$ cat src/rtl/keypad_scan_4x4.sv
// keypad_scan_4x4: 4x4 matrix keypad scanner with frame-level debounce.
// Drives one active-low row at a time, samples the synchronised active-low
// columns at the end of each row slot, and presents an accepted frame as a
// 16-bit one-hot key code (bit = 4*row + col), plus a press strobe.
// Optional build macro KEYPAD_MULTI_REJECT_EN: accepted patterns with two or
// more keys encode to zero (chord/ghost rejection). When undefined, the
// lowest-index pressed key wins.
module keypad_scan_4x4 #(
  parameter int unsigned SCAN_DIV       = 50000,
  parameter int unsigned DEBOUNCE_SCANS = 4
) (
  input  logic        clk,
  input  logic        RSTn,
  output logic [3:0]  row,
  input  logic [3:0]  col,
  output logic [15:0] onehot,
  output logic        key_valid,
  output logic        key_press
);

  localparam int unsigned DivW = $clog2(SCAN_DIV);
  localparam int unsigned CntW = $clog2(DEBOUNCE_SCANS + 1);
  localparam logic [DivW-1:0] DivLast = DivW'(SCAN_DIV - 1);
  localparam logic [CntW-1:0] CntMax  = CntW'(DEBOUNCE_SCANS);
  localparam logic [CntW-1:0] CntLast = CntW'(DEBOUNCE_SCANS - 1);

  // Scan states; the state value is also the driven row index.
  localparam logic [1:0] StRow0 = 2'd0;
  localparam logic [1:0] StRow1 = 2'd1;
  localparam logic [1:0] StRow2 = 2'd2;
  localparam logic [1:0] StRow3 = 2'd3;

  logic [3:0]      col_meta_q, col_sync_q;
  logic [1:0]      state_q, state_d;
  logic [DivW-1:0] div_cnt_q;
  logic [15:0]     frame_q;
  logic            frame_done_q;
  logic [15:0]     prev_q;
  logic [CntW-1:0] stable_cnt_q;
  logic [15:0]     onehot_q;
  logic            key_press_q;
  logic [15:0]     enc;
  logic            sample;

  assign sample = (div_cnt_q == DivLast);

  // Two-flop synchroniser for the asynchronous column inputs
  always_ff @(posedge clk) begin
    if (RSTn) begin
      col_meta_q <= 4'b1111;
      col_sync_q <= 4'b1111;
    end else begin
      col_meta_q <= col;
      col_sync_q <= col_meta_q;
    end
  end

  // Next row state: plain ring with no idle state
  always_comb begin
    state_d = StRow0;
    unique case (state_q)
      StRow0:  state_d = StRow1;
      StRow1:  state_d = StRow2;
      StRow2:  state_d = StRow3;
      StRow3:  state_d = StRow0;
      default: state_d = StRow0;
    endcase
  end

  // Row slot divider; advance the row after the sample cycle
  always_ff @(posedge clk) begin
    if (RSTn) begin
      state_q   <= StRow0;
      div_cnt_q <= '0;
    end else if (sample) begin
      state_q   <= state_d;
      div_cnt_q <= '0;
    end else begin
      div_cnt_q <= div_cnt_q + DivW'(1);
    end
  end

  // Active-low row drive: only the current row is pulled low
  always_comb begin
    row          = 4'b1111;
    row[state_q] = 1'b0;
  end

  // Capture inverted columns into the frame; flag the completed frame
  always_ff @(posedge clk) begin
    if (RSTn) begin
      frame_q      <= '0;
      frame_done_q <= 1'b0;
    end else begin
      frame_done_q <= sample && (state_q == StRow3);
      if (sample) begin
        frame_q[{state_q, 2'b00} +: 4] <= ~col_sync_q;
      end
    end
  end

`ifdef KEYPAD_MULTI_REJECT_EN
  logic multi;
  // Chords encode to no key at all
  always_comb begin
    multi = |(frame_q & (frame_q - 16'd1));
    enc   = multi ? 16'h0000 : frame_q;
  end
`else
  // Isolate the lowest set bit (zero stays zero, one-hot passes through)
  always_comb begin
    enc = frame_q & (~frame_q + 16'd1);
  end
`endif

  // Frame-level debounce: accept once after DEBOUNCE_SCANS repeats of a frame
  always_ff @(posedge clk) begin
    if (RSTn) begin
      prev_q       <= '0;
      stable_cnt_q <= '0;
      onehot_q     <= '0;
      key_press_q  <= 1'b0;
    end else begin
      key_press_q <= 1'b0;
      if (frame_done_q) begin
        if (frame_q != prev_q) begin
          prev_q       <= frame_q;
          stable_cnt_q <= '0;
        end else if (stable_cnt_q < CntMax) begin
          stable_cnt_q <= stable_cnt_q + CntW'(1);
          if (stable_cnt_q == CntLast) begin
            onehot_q    <= enc;
            key_press_q <= (enc != 16'h0000) && (enc != onehot_q);
          end
        end
      end
    end
  end

  assign onehot    = onehot_q;
  assign key_valid = |onehot_q;
  assign key_press = key_press_q;

endmodule

$ cat config.mk
export PLATFORM = asap7
export DESIGN_NAME = keypad_scan_4x4
export DESIGN_NICKNAME = d
export VERILOG_FILES = /design/src/rtl/keypad_scan_4x4.sv
export SDC_FILE = /design/constraint.sdc
export NUM_CORES = 1
export LEC_CHECK = 0
export ABC_CLOCK_PERIOD_IN_PS = 380
export CAP_MARGIN = 15
export CORE_MARGIN = 1.2
export CORE_UTILIZATION = 50
export CORNER = TC
export CTS_BUF_LIST = BUFx16f_ASAP7_75t_R
export DETAILED_ROUTE_END_ITERATION = 10
export DONT_BUFFER_PORTS = 1
export PLACE_DENSITY = 0.65
export REMOVE_ABC_BUFFERS = 1
export SLEW_MARGIN = 10
export SYNTH_ARGS = -nofsm -noshare
export SYNTH_HDL_FRONTEND = slang
export SYNTH_SLANG_ARGS = --single-unit
$ cat constraint.sdc
# times in ps, capacitances in fF
create_clock -name clk -period 380 [get_ports clk]
set_input_delay 76 -clock clk [delete_from_list [all_inputs] [get_ports clk]]
set_output_delay 76 -clock clk [all_outputs]
set_load 2 [all_outputs]
Yosys cells after proc, flatten, opt, wreduce, memory -nomap -nowiden
Index checks and enable logic that the tools add are counted.

operators by class
  add/subtract/negate cells = 4
  magnitude comparators = 3
  eq/ne operators = 7
  shift-type cells = 2
  multiplexer cells = 6
  bitwise logic cells = 8
  reductions and logical operators = 12

operators by type and width
  cell                    count
  $add 16x1->16 const B   2
  $ne 16x16->1            2
  $and 16x16->16          1
  $bwmux 16               1
  $eq 16x16->1 const B    1
  $not 16->16             1
  $reduce_bool 16->1      1
  $reduce_or 16->1        1
  $shift 4x6->16 const A  1
  $shiftx 4x6->16         1
  $not 4->4               2
  $pmux 2 s4              1
  $mux 3                  2
  $neg 4->6               1
  $reduce_or 5->1         1
  $eq 2x2->1 const B      2
  $not 1->1               4
  $reduce_and 2->1        2
  $reduce_and 4->1        1
  $add 3x1->3 const B     1
  $eq 3x2->1 const B      1
  $logic_and 1x1->1       3
  $lt 2x3->1 const B      1
  $lt 3x3->1 const B      1
  other kinds (7)         7

storage, ports and cells
  register bits = 79
  input bits = 6
  output and inout bits = 22
  logic and storage cells = 52

Depth between registers and ports, before layout
Gate-level depths: netlist (run 1).

  depth after elaboration = 5
  depth in mapped cells = 9
  mapped depth without buffers = 6

Least setup slack after synthesis (run 1)
OpenSTA, ideal clock, no wires.

  path kind = register -> register
  start point = register div_cnt_q[0]
  end point = register div_cnt_q[15]
  library setup time = 15.2 ps
  data arrival time = 311.5 ps
  required time = 364.8 ps
  slack = 53.3 ps
  stages on the path, launching flop included = 8
  path buffers = 1
  period minus slack after synthesis = 326.7 ps
  cells stage by stage = DFFHQNx1 > OR4x1 > BUFx3 > OR4x1 > OR3x1 > OR3x1 > XOR2x2 > AND2x4

between the ends
  word-level cells in the longest chain between the ends = 2
  elaborated cells on any way between the ends = 3
  those cells by class = add/sub: 1; eq/ne: 1; reduce/logical: 1

ends and longest elaborated chain
  item                                                                   RTL line  RTL
  from (decl)                                                            35        logic [DivW-1:0] div_cnt_q;
  from (signal assigned)                                                 79        div_cnt_q <= div_cnt_q + DivW'(1);
  parallel branches: the longest is 2 deep, another holds $add 16x1->16  n/a

Several ways; the timed one is not identified.
A chain may end at the register's enable or synchronous reset.

Worst setup path in the final report (run 1)
Same ends and word-level chain as after synthesis.

==> results of run 1 <==
[final timing paths]
check	from	endpoint	cells after the start
worst max-delay path	div_cnt_q[0]$_SDFF_PP0_	div_cnt_q[15]$_SDFF_PP0_	6
worst min-delay path	RSTn	onehot[11]$_SDFFE_PP0P_	1
worst max register to register	div_cnt_q[0]$_SDFF_PP0_	div_cnt_q[15]$_SDFF_PP0_	6
worst min register to register	col_meta_q[1]$_SDFF_PP1_	col_sync_q[1]$_SDFF_PP1_	1
[power groups by stage]
stage	clock network (W)	registers [W]	logic, W
6_report	0.000292	0.000253	0.00000659
3_3_place_gp	0	0.000258	0.00000660
3_5_place_dp	0	0.000258	0.00000662
4_1_cts	0.000294	0.000253	0.00000667
2_1_floorplan	0	0.000258	0.00000550
5_1_grt	0.000301	0.000252	0.00000704
[Yosys cell counts]
| cell | n |
|---|---|
| OR5x1 | 3 |
| INVx1 | 41 |
| OA21x2 | 4 |
| XOR2x2 | 5 |
| OR2x2 | 17 |
| AOI21x1 | 6 |
| BUFx4f | 2 |
| BUFx3 | 10 |
| OR3x1 | 14 |
| DFFHQNx1 | 79 |
| BUFx2 | 9 |
| AND4x1 | 13 |
| NAND3x1 | 2 |
| AND2x2 | 15 |
| AND2x4 | 1 |
| AO21x1 | 4 |
| XNOR2x1 | 1 |
| BUFx6f | 5 |
| OA211x2 | 42 |
| AND3x1 | 22 |
| XNOR2x2 | 28 |
| NAND2x1 | 63 |
| AND5x2 | 2 |
| NOR2x1 | 3 |
| AND5x1 | 7 |
| OR4x1 | 4 |
| AO22x1 | 1 |
| AOI211x1 | 1 |
| OAI21x1 | 6 |
[kinds of logic after synthesis]
| group | Yosys count |
|---|---|
| xor gates and xnor gates | 34 |
| buffers and inverters | 67 |
| and+or+nand+nor | 166 |
| AOI/OAI and AO/OA | 64 |
| DFF | 79 |
[flip-flops by register name, summed over array words and instances, names as in the netlist]
name / count
div_cnt_q: 16
col_sync_q: 4
frame_done_q: 1
col_meta_q: 4
onehot: 16
prev_q: 16
state_q: 2
key_press: 1
frame_q: 16
stable_cnt_q: 3
[per-stage QoR]
| stage | hold WS (ps) | instances | setup slack (ps) | area, sq um | util (%) |
|---|---|---|---|---|---|
| after floorplan | 45.7 | 384 | -4.75 | 53.3 | - |
| after global placement | 45.8 | 473 | 40.0 | 56.7 | 52.8 |
| after detailed placement | 46.0 | 473 | 34.1 | 56.7 | 52.8 |
| after CTS | 22.8 | 489 | 34.2 | 60.3 | 56.1 |
| after global routing | 24.8 | 489 | 23.5 | 60.3 | 56.1 |
| final | 25.3 | 489 | 33.4 | 60.3 | 56.1 |
[critical path: cells and delay by family (launching register included)]
family / cells / cell delay (ps)
AND/OR/NAND/NOR: 5 / 229
flip-flops: 1 / 66
XOR/XNOR: 1 / 36
[metal layers]
metal | part of all wire [%] | global-route usage [%] | up-vias
M5 | 2.7 | 2.80 | 0
M4 | 6.7 | 1.81 | 16
M3 | 46 | 12.8 | 133
M1 | - | - | 1377
M6 | 0 | 0 | 0
M2 | 45 | 17.0 | 1922
M7 | 0 | 0 | -
[final cells by class]
cell class                 instances  area, sq um  area share, %
multi-input combinational        264         28.5           47.2
sequential                        79         23.0           38.2
clock buffer                      10         3.21           5.32
tap                               76         2.22           3.67
inverter                          41         1.79           2.97
timing repair buffer              13         1.20           1.98
clock inverter                     6        0.394          0.652
==> impl_summary.md, run 1 <==
Status
The flow ran to the end, and the final reports show no timing, DRC or antenna violations.

Drt
The final route contains 3448 vias. In the routed design, unresolved DRC markers number 0. The detailed router put a total of 417 microns of wire on M2. The M4 wire length is 63 microns. After detailed routing, the average wire length per cell comes to 1.91 microns. For this run, the detailed router's first-pass iteration total came to 4. After detailed routing, the M3 layer carries 430 microns of wire. Wires add up to 936 microns.

The first routing iteration left 82 violations. The via density per instance is 7.05. The number of nets with antenna violations after detailed routing is 0.

Die
The die covers 168 sq um. The chip height is 13.0 microns. The area of the core is 107 sq um. The number of rows created at floorplan is 38.

Pin placement for this block handled 28 I/O pins. Once the floorplan was initialized, standard cells occupied 51.9% of the core. Measured along the x axis, the die boundary spans 13.0 microns.

Layout
The top cell types in the final layout, fill and taps aside, are DFFHQNx1, NAND2x1, OA211x2. Compared with the post-synthesis result, the final layout area differs by 8.10%. In the final layout, the share of cells above drive strength 1 is 34.6%.

The final layout contains 414 nets. The count of inserted antenna diode cells is 0. The library cell used most frequently in the layout, excluding fill and tap cells, is DFFHQNx1. The filler cell count in the final layout is 548.

Pwr
In this run the power spent charging and discharging nets is 0.000113 W. The internal power of the cells totals 0.000438 W. Of the total power, the share spent switching nets is 20.4%. The worst-case IR drop observed on VDD is 0.00445 V. The share of total power dissipated in combinational logic is 1.2%. Overall power consumption after layout is estimated at 0.000551 W.

The leakage dissipation is 64.0 nW. The part of the total power dissipated in sequential elements is 45.9%. The cell area power density is 9130 mW/mm^2. Per report_power, the clock group accounts for 53.0% of the total.

Clocking
CTS saw 79 sinks. The cell at the root of the clock tree is BUFx16f. The number of levels in the clock H-tree is 3. Counting the buffers created by CTS gives 9. TritonCTS built the clock tree. The number of buffers inserted for hold repair after clock tree synthesis is 0.

Once the clock tree was built, the setup fixing pass inserted 0 buffers. The clock reaches the later pin of the worst-skew pair after 47 ps. The longest clock path from root to sink contains 2 buffers. In this run, post-CTS repair resized a total of 0 instances. After clock tree synthesis, the clock-pin slew on the worst setup and hold paths is 11 ps.

STA
Clock skew on the completed layout was measured at 3.84 ps. The time the worst path needs with I/O delays and setup is 347 ps. For the final routed database, the setup TNS stands at 0 ps. The final max-slew violation count is 0. The number of failing setup endpoints in the final timing report is 0. The final hold violation count is 0. The relative slew slack is 52.1%. For the pin with the worst max-slew slack, the measured transition is 153 ps.

Setup repair after global routing left no endpoint under its margin. The part of the cycle the worst path needs is 91.2%. The top achievable clock speed is 2.89 GHz.

Placed design
The number of input and output port buffers inserted is 0. After legalization and detailed placement, the total HPWL measured 673 microns. At the end of routability-driven placement, the weighted congestion stood at 0.556.

Synthesis
Summing the areas of all xor and xnor instances in the mapped netlist gives 9.79% of the synthesized area. The largest total area in the synthesized netlist belongs to DFFHQNx1. The area share of the largest cell type after synthesis is 41.3%.

The synthesized netlist devotes 28.1% of its cell area to simple gates. After synthesis, the largest family of logic cells by area is simple AND/OR/NAND/NOR gates. After synthesis, the mean cell area works out to 0.136 sq um.

The portion of the post-synthesis area used by sequential elements is 41.3%. Summing the areas of all fa, ha and maj instances in the mapped netlist gives 0% of the synthesized area. For this run, the number of Yosys warnings is 1. The summed instance area of the synthesized netlist is 55.8 sq um. After synthesis the netlist holds a flip-flop and latch count of 79. Summing the areas of all compound-gate instances in the mapped netlist gives 13.2% of the synthesized area.

Counting every instance in the synthesized netlist gives 410. Ranked by total cell area, the synthesized netlist is headed by DFFHQNx1, NAND2x1, OA211x2, XNOR2x2, AND3x1. The number of distinct library cells after synthesis is 29.

Critical path
Of all nets on the critical path, the largest fanout is 9. STA classifies the critical path startpoint as a register. The minimum setup slack among reg-to-reg paths is 33 ps. The setup path with the least slack is of type register to register. On the critical path, the stage with the largest delay is an instance of OR4x1.

The worst setup path is captured at a register. The signal arrival time at the worst endpoint is 381 ps. The signal on the critical path passes through OR4x1 -> OR4x1 -> OR3x1 -> OR3x1 -> XOR2x2 -> AND2x4. The required time at the worst-slack endpoint is 415 ps. On the worst path, the slowest cell contributes a delay of 66 ps.

Worst hold path
In this run the worst hold path is classified as input port to register.

Global routing
The via count of the first global-routing pass is 3090. Global routing used 6.99% of the available tracks across all layers. The maximum number of pins on one net before global-route repair is 48. The wire length of the first global-routing pass is 1500 microns.

The sum of overflow across all layers after global routing is 0.

Job
The tool flagged a number of max-cap violations equal to 0.
No activity file was read; power rests on OpenSTA's default activity.
==> run 2: changes to the inputs <==
ABC_CLOCK_PERIOD_IN_PS = 320   (was 380)
clock period = 320 ps   (was 380 ps; I/O delays follow)
==> impl_summary.md, run 2 (synthesis results as in run 1) <==
Status
Run status: complete, no violations (unchanged).

Clocking
The number of buffers inserted for hold repair after clock tree synthesis is 0 (unchanged). The number of clock sinks is 79 (unchanged). The cell at the root of the clock tree is BUFx16f (unchanged).

The number of buffers added by the clock tree synthesis step is 9 (unchanged). The post-CTS clock slew at the launch and capture registers of the worst setup and hold paths is 11 ps (about the same). The TritonCTS clock tree is built (unchanged). The clock network latency to the later pin of the worst-skew pair is 48 ps (was 47 ps). The maximum buffer depth of the clock tree was 2 (unchanged). The number of levels in the clock H-tree was 3 (unchanged).

Layout
The count of inserted antenna diode cells is 0 (unchanged). The multi-input gate area in the final layout came to 28.6 sq um (was 28.5 sq um). The leading cell type in the layout, fill and taps excluded is DFFHQNx1 (unchanged). The share of post-route cells with drive strength above 1 came to 38.7% (was 34.6%).

The post-layout instance area was 63.1 sq um (was 60.3 sq um). The net total in the final layout is 443 (was 414). The growth of design area from synthesis to finish is 13.0% (was 8.10%). The filler cell count in the final layout is 542 (was 548).

The sequential standard cell area was 23.0 sq um (unchanged). The post-layout instance count excluding filler cells is 518 (was 489). Highest-count cells in the layout ignoring fill and taps: DFFHQNx1, NAND2x1, INVx1 (was DFFHQNx1, NAND2x1, OA211x2).

STA
The final hold violation count is 0 (unchanged). The sum of negative setup slack is 0 ps (unchanged). The time the worst path needs with I/O delays and setup is 312 ps (was 347 ps). The slew at the pin closest to its max-slew limit is 129 ps (was 153 ps).

The relative slew slack came to 59.8% (was 52.1%). The number of failing setup endpoints in the final timing report is 0 (unchanged). The worst clock skew on the final layout was 3.99 ps (was 3.84 ps).

Setup repair after global routing missed its margin: false (unchanged). The top achievable clock speed came to 3.20 GHz (was 2.89 GHz). The final max-slew violation count is 0 (unchanged). The part of the cycle the worst path needs is 97.6% (was 91.2%).

Pwr
The part of the total power dissipated in sequential elements is 46.2% (was 45.9%). The share of total power consumed by net switching is 19.8% (was 20.4%). The leakage dissipation is 70.5 nW (was 64.0 nW). The worst IR drop on VDD is 0.00442 V (was 0.00445 V). The power share of the clock group is 52.2% (was 53.0%). The cell area power density is 10300 mW/mm^2 (was 9130 mW/mm^2). The internal power was 0.000520 W (was 0.000438 W). The combinational fraction of design power came to 1.6% (was 1.2%). The net switching power figure came to 0.000128 W (was 0.000113 W).

Global routing
The sum of overflow across all layers after global routing is 0 (unchanged). The total global routing track utilization was 7.07% (was 6.99%). The wire length of the first global-routing pass is 1530 microns (was 1500 microns). The maximum number of pins on one net before global-route repair is 46 (was 48). The via count of the first global-routing pass is 3244 (was 3090).

Die
The chip height is 13.0 microns (unchanged). The I/O pin count came to 28 (unchanged). The number of rows created at floorplan came to 38 (unchanged). The overall die width was 13.0 microns (unchanged).

The area of the core is 107 sq um (unchanged). The die footprint was 168 sq um (unchanged). The initial core utilization is 51.9% (unchanged).

Critical path
The required time at the worst-slack endpoint is 360 ps (was 415 ps). The largest driver fanout on the critical path is 4 (was 9). The endpoint kind of the worst setup timing path is a register (unchanged). The library cell contributing the largest single delay on the critical path is DFFHQNx1 (was OR4x1). The cell seen most often among critical-path stages is BUFx3. The logic depth of the worst register-to-register path is 8 (was 6). Cell breakdown of the critical path: BUFx3 -> AND4x1 -> BUFx3 -> NAND3x1 -> OR4x1 -> XNOR2x2 -> AND5x1 -> AOI21x1 (was OR4x1 -> OR4x1 -> OR3x1 -> OR3x1 -> XOR2x2 -> AND2x4). The start of the worst register-to-register path is frame_q[2]$_SDFFE_PP0P_ (was div_cnt_q[0]$_SDFF_PP0_).

The signal arrival time at the worst endpoint is 352 ps (was 381 ps). The endpoint of the worst-slack reg-to-reg timing path is key_press$_SDFF_PP0_ (was div_cnt_q[15]$_SDFF_PP0_). The minimum setup slack among reg-to-reg paths came to 8 ps (was 33 ps). The delay of the slowest critical-path stage is 59 ps (was 66 ps). The kind of start point of the critical path is a register (unchanged). The critical setup path kind is register to register (unchanged).

Drt
The number of nets with antenna violations after detailed routing is 0 (unchanged). The via density per instance is 6.82 (was 7.05). The routed wire length is 940 microns (was 936 microns). The detailed-route DRC error count came to 0 (unchanged).

The number of DRC markers in iteration 0 is 120 (was 82). The via count came to 3531 (was 3448). The routed length per placed instance came to 1.81 microns (was 1.91 microns).

The detailed-routing iteration count for the pre-antenna-repair pass is 4 (unchanged).

Worst hold path
The hold path endpoint is onehot[10]$_SDFFE_PP0P_ (was onehot[11]$_SDFFE_PP0P_). The startpoint of the most critical hold path is RSTn (unchanged). The cell depth of the worst hold path is 1 (unchanged). The type of the most critical hold path is input port to register (unchanged).

Placed design
The post-placement cell count is 493 (was 473). The estimated wirelength of the detail-placed design is 673 microns (about the same). The number of input and output port buffers inserted is 0 (unchanged). The routability congestion estimate is 0.552 (was 0.556). The instance area at placement is 58.7 sq um (was 56.7 sq um).

Job
The reported max-cap violation count is 0 (unchanged).
==> run 2: how the worst max path moves through the flow <==
stage / depth (start not counted) / to / startpoint / slack, ps
after global routing: 8 / key_press$_SDFF_PP0_ / frame_q[2]$_SDFFE_PP0P_ / 1
after detailed placement: 6 / frame_q[12]$_SDFFE_PP0P_ / div_cnt_q[9]$_SDFF_PP0_ / -13
final: 8 / key_press$_SDFF_PP0_ / frame_q[2]$_SDFFE_PP0P_ / 8
after floorplan: 6 / stable_cnt_q[0]$_SDFFE_PP0P_ / frame_q[7]$_SDFFE_PP0P_ / -65
after CTS: 6 / frame_q[12]$_SDFFE_PP0P_ / div_cnt_q[9]$_SDFF_PP0_ / 2
after global placement: 6 / frame_q[13]$_SDFFE_PP0P_ / div_cnt_q[8]$_SDFF_PP0_ / -8
==> run 2: layout make-up <==
| class | count | share of cell area, % |
|---|---|---|
| Tap cell | 76 | 3.51 |
| Multi-Input combinational cell | 265 | 45.4 |
| Sequential cell | 79 | 36.5 |
| Inverter | 41 | 2.84 |
| Clock inverter | 6 | 0.485 |
| Clock buffer | 10 | 5.09 |
| Timing Repair Buffer | 41 | 6.15 |
==> run 2: power groups by stage <==
stage	combinational [W]	clock (W)	sequential (W)
finish	0.0000102	0.000339	0.000299
global route	0.0000108	0.000351	0.000299
CTS	0.0000102	0.000341	0.000300
detailed placement	0.0000102	0	0.000306
global placement	0.0000101	0	0.000306
floorplan	0.00000652	0	0.000307
==> run 2: routing by layer <==
metal | track usage (%) | wire [microns] | vias to the layer above
M1 | - | - | 1437
M2 | 17.2 | 426 | 1944
M3 | 13.0 | 426 | 131
M4 | 2.10 | 64 | 19
M5 | 2.45 | 22 | 0
M6 | 0 | 0 | 0
M7 | 0 | 0 | -
==> run 2: timing repair <==
| action | 4_1_cts | 5_1_grt |
|---|---|---|
| gates resized for setup | 3 | 1 |
| endpoints found under the setup margin | 8 | 21 |
| pin swaps | 0 | 3 |
| setup buffers | 0 | 8 |
| cloned | 0 | 1 |
==> run 2: per-stage QoR <==
stage | power [W] | setup WS [ps] | hold WS, ps | util [%]
floorplan | 0.000313 | -64.8 | 45.7 | -
global placement | 0.000316 | -7.90 | 45.8 | 54.6
detailed placement | 0.000317 | -13.3 | 46.0 | 54.6
CTS | 0.000650 | 2.15 | 12.3 | 57.9
global route | 0.000661 | 1.14 | 12.7 | 58.7
finish | 0.000648 | 7.59 | 14.7 | 58.7
==> run 2: critical path: cells and delay by family, from the launching register on <==
| family | cells | cell delay, ps |
|---|---|---|
| compound gates | 1 | 12 |
| xor+xnor | 1 | 33 |
| buf+inv | 2 | 53 |
| flops | 1 | 59 |
| simple gates | 4 | 147 |
